$ cat src/rtl/huffman_pkg.sv
// Shared types and constants for the Huffman bit packing stage.
package huffman_pkg;

    localparam int   CODE_W  = 64;
    localparam int   SIZE_W  = $clog2(CODE_W) + 1;
    localparam int   ACC_W   = 2 * CODE_W;
    localparam int   FILL_W  = 8;
    localparam logic PAD_BIT = 1'b1;

    // One variable-length code; code[size-1:0] is meaningful, bit size-1 goes first.
    typedef struct packed {
        logic [CODE_W-1:0] code;
        logic [SIZE_W-1:0] size;
        logic              sop;
        logic              eop;
        logic              valid;
        logic              done;
    } HuffmanBus_t;

    // Packed output word; data[CODE_W-1] is the first bit in stream order.
    typedef struct packed {
        logic [CODE_W-1:0] data;
        logic              sop;
        logic              eop;
        logic              valid;
    } fixedLength_t;

    typedef enum logic [1:0] {
        IDLE,
        ACTIVE,
        FLUSH
    } packer_state_t;

    // Number of bytes needed to hold 'bits' bits (0..64).
    function automatic logic [3:0] byte_count(input logic [6:0] bits);
        return bits[6:3] + {3'b000, |bits[2:0]};
    endfunction

endpackage

$ cat src/rtl/huffman_bit_packer_bit_align_append.sv
// Combinational append of one code into the MSB-aligned accumulator at
// position 'fill'. Oversized codes are clamped to CODE_W bits and bits of
// 'code' above 'size' are masked off so stale upper bits never leak in.
module bit_align_append
    import huffman_pkg::*;
(
    input  logic [ACC_W-1:0]  acc,
    input  logic [FILL_W-1:0] fill,
    input  logic [CODE_W-1:0] code,
    input  logic [SIZE_W-1:0] size,
    output logic [ACC_W-1:0]  new_acc,
    output logic [FILL_W-1:0] new_fill
);

    logic [SIZE_W-1:0] size_c;
    logic [CODE_W-1:0] mask;
    logic [ACC_W-1:0]  aligned;

    assign size_c = (size > SIZE_W'(CODE_W)) ? SIZE_W'(CODE_W) : size;

    // Keep only the low size_c bits of the code.
    for (genvar gi = 0; gi < CODE_W; gi++) begin : g_mask
        assign mask[gi] = (SIZE_W'(gi) < size_c);
    end

    // Move the code's first bit to the accumulator MSB, then down to 'fill'.
    assign aligned  = {code & mask, {CODE_W{1'b0}}} << (SIZE_W'(CODE_W) - size_c);
    assign new_acc  = acc | (aligned >> fill);
    assign new_fill = fill + {1'b0, size_c};

endmodule

$ cat src/rtl/huffman_bit_packer.sv
// Packs variable-length Huffman codes MSB-first into 64-bit words, framing
// with sop/eop, padding the final word and reporting its valid byte count.
module huffman_bit_packer
    import huffman_pkg::*;
(
    input  logic         clk,
    input  logic         rst_n,
    input  HuffmanBus_t  in_i,
    output fixedLength_t out_o,
    output logic [3:0]   eop_bytes_o,
    output logic         done_o,
    output logic         err_o
);

    packer_state_t     state_reg, state_next;
    logic [ACC_W-1:0]  acc_reg, acc_next;
    logic [FILL_W-1:0] fill_reg, fill_next;
    logic [CODE_W-1:0] flush_word_reg, flush_word_next;
    logic [3:0]        flush_bytes_reg, flush_bytes_next;
    logic              flush_done_reg, flush_done_next;
    logic              flush_sop_reg, flush_sop_next;
    logic              sop_pending_reg, sop_pending_next;
    fixedLength_t      out_reg, out_next;
    logic [3:0]        eop_bytes_reg, eop_bytes_next;
    logic              done_reg, done_next;
    logic              err_reg, err_next;

    logic [ACC_W-1:0]  base_acc, app_acc;
    logic [FILL_W-1:0] base_fill, app_fill, res_fill;
    logic [CODE_W-1:0] eop_word, res_word;
    logic [3:0]        eop_bytes, res_bytes;
    logic              sop_open;

    // A sop always starts from an empty accumulator (discarding any open frame).
    assign base_acc  = in_i.sop ? '0 : acc_reg;
    assign base_fill = in_i.sop ? '0 : fill_reg;

    bit_align_append u_append (
        .acc      (base_acc),
        .fill     (base_fill),
        .code     (in_i.code),
        .size     (in_i.size),
        .new_acc  (app_acc),
        .new_fill (app_fill)
    );

    assign sop_open  = in_i.sop | sop_pending_reg;
    assign res_fill  = app_fill - FILL_W'(CODE_W);
    assign eop_word  = app_acc[ACC_W-1:CODE_W] | ({CODE_W{PAD_BIT}} & ({CODE_W{1'b1}} >> app_fill));
    assign res_word  = app_acc[CODE_W-1:0]     | ({CODE_W{PAD_BIT}} & ({CODE_W{1'b1}} >> res_fill));
    assign eop_bytes = byte_count(app_fill[6:0]);
    assign res_bytes = byte_count(res_fill[6:0]);

    // Next-state, emit decision and output word selection.
    always_comb begin
        state_next       = state_reg;
        acc_next         = acc_reg;
        fill_next        = fill_reg;
        flush_word_next  = flush_word_reg;
        flush_bytes_next = flush_bytes_reg;
        flush_done_next  = flush_done_reg;
        flush_sop_next   = flush_sop_reg;
        sop_pending_next = sop_pending_reg;
        out_next         = '0;
        eop_bytes_next   = '0;
        done_next        = 1'b0;
        err_next         = 1'b0;

        // Residual word of a split eop leaves this cycle.
        if (state_reg == FLUSH) begin
            out_next.data  = flush_word_reg;
            out_next.valid = 1'b1;
            out_next.eop   = 1'b1;
            out_next.sop   = flush_sop_reg;
            eop_bytes_next = flush_bytes_reg;
            done_next      = flush_done_reg;
            flush_sop_next = 1'b0;
            state_next     = IDLE;
        end

        if (in_i.valid) begin
            if (!in_i.sop && state_reg != ACTIVE) begin
                // Data outside any frame is dropped.
                err_next = 1'b1;
            end else begin
                if (in_i.sop && state_reg == ACTIVE)
                    err_next = 1'b1;

                if (!in_i.eop) begin
                    state_next = ACTIVE;
                    if (app_fill > FILL_W'(CODE_W)) begin
                        out_next.data    = app_acc[ACC_W-1:CODE_W];
                        out_next.valid   = 1'b1;
                        out_next.sop     = sop_open;
                        sop_pending_next = 1'b0;
                        acc_next         = {app_acc[CODE_W-1:0], {CODE_W{1'b0}}};
                        fill_next        = res_fill;
                    end else begin
                        sop_pending_next = sop_open;
                        acc_next         = app_acc;
                        fill_next        = app_fill;
                    end
                end else if (app_fill <= FILL_W'(CODE_W)) begin
                    acc_next         = '0;
                    fill_next        = '0;
                    sop_pending_next = 1'b0;
                    if (state_reg == FLUSH) begin
                        // Output slot is taken by the residual; hold this word one cycle.
                        flush_word_next  = eop_word;
                        flush_bytes_next = eop_bytes;
                        flush_done_next  = in_i.done;
                        flush_sop_next   = sop_open;
                        state_next       = FLUSH;
                    end else begin
                        out_next.data  = eop_word;
                        out_next.valid = 1'b1;
                        out_next.eop   = 1'b1;
                        out_next.sop   = sop_open;
                        eop_bytes_next = eop_bytes;
                        done_next      = in_i.done;
                        state_next     = IDLE;
                    end
                end else begin
                    // Split eop: top word now, residual from the flush register next cycle.
                    out_next.data    = app_acc[ACC_W-1:CODE_W];
                    out_next.valid   = 1'b1;
                    out_next.sop     = sop_open;
                    sop_pending_next = 1'b0;
                    flush_word_next  = res_word;
                    flush_bytes_next = res_bytes;
                    flush_done_next  = in_i.done;
                    flush_sop_next   = 1'b0;
                    acc_next         = '0;
                    fill_next        = '0;
                    state_next       = FLUSH;
                end
            end
        end
    end

    // State and registered outputs.
    always_ff @(posedge clk or negedge rst_n) begin
        if (!rst_n) begin
            state_reg       <= IDLE;
            acc_reg         <= '0;
            fill_reg        <= '0;
            flush_word_reg  <= '0;
            flush_bytes_reg <= '0;
            flush_done_reg  <= 1'b0;
            flush_sop_reg   <= 1'b0;
            sop_pending_reg <= 1'b0;
            out_reg         <= '0;
            eop_bytes_reg   <= '0;
            done_reg        <= 1'b0;
            err_reg         <= 1'b0;
        end else begin
            state_reg       <= state_next;
            acc_reg         <= acc_next;
            fill_reg        <= fill_next;
            flush_word_reg  <= flush_word_next;
            flush_bytes_reg <= flush_bytes_next;
            flush_done_reg  <= flush_done_next;
            flush_sop_reg   <= flush_sop_next;
            sop_pending_reg <= sop_pending_next;
            out_reg         <= out_next;
            eop_bytes_reg   <= eop_bytes_next;
            done_reg        <= done_next;
            err_reg         <= err_next;
        end
    end

    assign out_o       = out_reg;
    assign eop_bytes_o = eop_bytes_reg;
    assign done_o      = done_reg;
    assign err_o       = err_reg;

endmodule

$ cat config.mk
export PLATFORM = ihp-sg13g2
export DESIGN_NAME = huffman_bit_packer
export DESIGN_NICKNAME = d
export VERILOG_FILES = /design/src/rtl/huffman_pkg.sv /design/src/rtl/huffman_bit_packer_bit_align_append.sv /design/src/rtl/huffman_bit_packer.sv
export SDC_FILE = /design/constraint.sdc
export NUM_CORES = 1
export LEC_CHECK = 0
export ABC_AREA = 0
export BUFFER_PORTS_ARGS = -buffer_cell sg13g2_buf_1
export CORE_ASPECT_RATIO = 1.2
export CORE_MARGIN = 30
export CORE_UTILIZATION = 33
export CTS_CLUSTER_DIAMETER = 200
export DETAILED_ROUTE_END_ITERATION = 6
export GPL_TIMING_DRIVEN = 0
export SETUP_SLACK_MARGIN = 0.2
export SYNTH_ARGS = -nofsm -noshare
export SYNTH_HDL_FRONTEND = slang
export SYNTH_SLANG_ARGS = --single-unit
$ cat constraint.sdc
create_clock -name clk -period 4 [get_ports clk]
set_clock_uncertainty 0.2 [all_clocks]
set_input_delay 0.4 -clock clk [delete_from_list [all_inputs] [get_ports clk]]
set_output_delay 0.4 -clock clk [all_outputs]
set_load 0.01 [all_outputs]
==> flow_summary.json <==
{
  "post_dp_cell_area_sq_mm": 0.06405,
  "cp.arrival_ns": 3.89,
  "tap_cells": 0,
  "synthesis.area_sq_mm": 0.06017,
  "num_rows": 123,
  "setup_viol": 0,
  "io-pin-count": 150,
  "first_iter_violations": 8702,
  "drv_slew": 0,
  "antenna_found_initial": 0,
  "layout_commonest_cell": "buf_1",
  "synth-main-ff-cell": "dfrbpq_1",
  "cts.path.max_buffers": 3,
  "synth_cell_type_count": 41,
  "leakage_uw": 7.119,
  "clkPwrFrac_pct": 20.5,
  "insertion_delay_ns": 0.31,
  "dr_wl_metal3_um": 113000,
  "synth_nets": 4737,
  "hp-class": "reg2reg",
  "hold_end": "acc_reg[0]",
  "antenna-diode-count": 0,
  "drive_above_1_share_pct": 19.38,
  "via_per_inst": 8.751,
  "die_y_um": 527.8,
  "cts_buffers": 45,
  "wl_metal2_um": 101300,
  "yosys_register_bits": 282,
  "holdWs_ns": 0.07835,
  "design_area_sq_mm": 0.07516,
  "yosysSeqAreaShare_pct": 22.96,
  "largest_reg_flops": 128,
  "reg2reg_depth": 18,
  "fmax_mhz": 252.6,
  "start_util_pct": 33.25,
  "hold_start": "acc_reg[0]",
  "die_w_um": 449.8,
  "final_cell_mix": "buf_1, o21ai_1, nand2_1",
  "slew_headroom_pct": 77.99,
  "fin_nets": 5782,
  "grt_pass1_vias": 43620,
  "period_minus_slack_ns": 3.959,
  "routed_wl_um": 314200,
  "grt_max_degree": 9,
  "switching_power_uw": 4764,
  "avgSynthCellArea_sq_um": 12.91,
  "reg2reg_to": "flush_word_reg[57]",
  "rsz0062_at_grt": "yes",
  "cts-root-buf": "buf_16",
  "cts_sinks": 282,
  "fin_crit_sh_pct": 98.98,
  "hold_viol": 0,
  "report.power.total_uw": 13360,
  "syn_to_final_growth_pct": 24.92,
  "combPwrFrac_pct": 44.4,
  "intPower_uw": 8590,
  "power_frac_seq_pct": 35.1,
  "status": "finished with violations",
  "tightest_slew_ns": 0.5520,
  "cap_violations": 0,
  "power.density_mw_per_mm2": 177.8,
  "remaining_drc_errors": 19,
  "rr_startpoint": "fill_reg[3]",
  "fp.dieArea_sq_mm": 0.2374,
  "startpoint": "in_i[4]",
  "dp.final_hpwl_um": 258400,
  "placedCellCount": 5194,
  "path_class": "in2reg",
  "vdd_drop_max_uv": 6123,
  "wl_metal4_um": 91110,
  "drv_fanout": 0,
  "cp_max_fo": 8,
  "violations": "DRC",
  "ant_nets": 0,
  "fp.coreArea_sq_mm": 0.1810,
  "syn_inst": 4660,
  "r2r_setup_slack_ns": 0.13,
  "wl_per_cell_um": 55.05,
  "final_cells": 5708,
  "hold_path_depth": 1,
  "critPathCaptureType": "flip-flop",
  "grt_overflow": 0,
  "cts_tree": "done",
  "drt_first_pass_iters": 7,
  "fin_tns_setup_ns": 0,
  "grt_pass1_wl_um": 409300,
  "clkTransAtPathRegs_ns": 0.03,
  "swShare_pct": 35.65,
  "startpoint_type": "input pin",
  "cp.required_ns": 3.93,
  "gp_congestion": 0.8086,
  "grt.total_usage_pct": 16.00,
  "htree_levels": 3,
  "ys.warnings.count": 1,
  "port_buffers": 131,
  "vias": 49950
}
worst max path at each step:
| stage | endpoint | slack [ns] | cells after the start |
|---|---|---|---|
| floorplan | flush_word_reg[3] | 0.79 | 22 |
| global placement | acc_reg[3] | -3.66 | 1 |
| detailed placement | acc_reg[96] | -2.26 | 29 |
| CTS | out_o[27] | 0.18 | 24 |
| global route | out_o[27] | 0.08 | 28 |
| finish | out_o[27] | 0.04 | 27 |
repair_timing:
action / CTS / global route
setup endpoints to repair: 276 / 252
hold buffers: 0 / 0
gates resized for setup: 453 / 356
pin swaps: 188 / 196
setup buffers: 257 / 207
power by group through the flow:
stage,Combinational (uW),Clock (uW),Sequential (uW)
CTS,5150,2720,4680
global route,6010,2830,4720
detailed placement,4720,0,4710
floorplan,2750,0,4690
global placement,4470,0,4790
finish,5930,2740,4690
synth_stat cells (2+ instances only):
cell      count  area (sq um)
a221oi_1    299          4340
nand2b_1     70         635.0
nor3_1      157          1424
nand2b_2      2         29.03
mux2_2        2         39.92
nor2_1      412          2990
nand3_1     176          1597
nor4_2       13         283.0
mux2_1      125          2268
and3_1       57         723.9
nand2_1     480          3484
a21o_1      138          1753
a21oi_2       8         116.1
buf_2       194          1760
dfrbpq_1    282         13810
nand3b_1     18         228.6
buf_1       350          2540
o21ai_1     481          4364
nor3_2       17         277.6
inv_1       113         615.1
buf_8        50          1179
a22oi_1     211          2289
nand2_2       9         97.98
a21oi_1     333          3021
buf_16        8         362.9
or3_1        32         406.4
xnor2_1      19         275.8
or2_1        60         544.3
nand4_1      46         500.8
nor4_1       36         391.9
and4_1       23         333.8
xor2_1        2         29.03
nor2b_1      74         671.3
nor2_2       23         250.4
buf_4       103          1495
and2_1      119          1080
or4_1        17         246.8
mux4_1       96          3658
inv_2         3         21.77
per-stage QoR:
step           setup slack, ns  util (%)
4_1_cts                 0.1773     39.15
3_3_place_gp            -3.659     33.77
2_1_floorplan           0.7884         -
6_report               0.04062     41.53
3_5_place_dp            -2.255     35.39
5_1_grt                0.07670     41.53
worst max-delay path, stage by stage:
cell and delay, ns:
buf_16 0.05, nor2b_1 0.11, buf_2 0.10, buf_8 0.09
buf_8 0.09, buf_8 0.08, buf_8 0.09, buf_8 0.10
buf_8 0.10, nand3_1 0.18, nand2_2 0.09, nand3_1 0.18
buf_2 0.14, and4_1 0.11, nor4_2 0.35, nor3_2 0.15
buf_2 0.11, a221oi_1 0.14, buf_2 0.14, nor3_2 0.06
a221oi_1 0.12, buf_2 0.17, a221oi_1 0.09, buf_2 0.13
o21ai_1 0.17, a21oi_1 0.12, o21ai_1 0.19
routing by layer:
layer | track usage [%] | vias up | part of all wire (%)
Metal5 | 0.1322 | - | 2.8
Metal4 | 12.22 | 1638 | 29
Metal2 | 32.26 | 22790 | 32
Metal1 | - | 19210 | -
Metal3 | 21.60 | 6313 | 36
layout make-up:
type                       instances  area (sq um)
fill                           11340        105800
multi-input combinational       3557         39320
sequential                       282         13810
timing repair buffer             998         10690
buffer                           705          8421
clock buffer                      50          2268
inverter                         116         649.6
logic make-up (layout without fill, tap and decap cells):
kind of cell / after synthesis / count (layout) / synth area share [%]
multiplexers: 223 / 223 / 9.916
AO/OA/AOI/OAI: 1470 / 1470 / 26.40
XOR/XNOR: 21 / 21 / 0.5067
buffers and inverters: 821 / 1869 / 13.25
flip-flops: 282 / 282 / 22.96
AND/OR/NAND/NOR: 1843 / 1843 / 26.96
(Power assumes the default switching activity.)
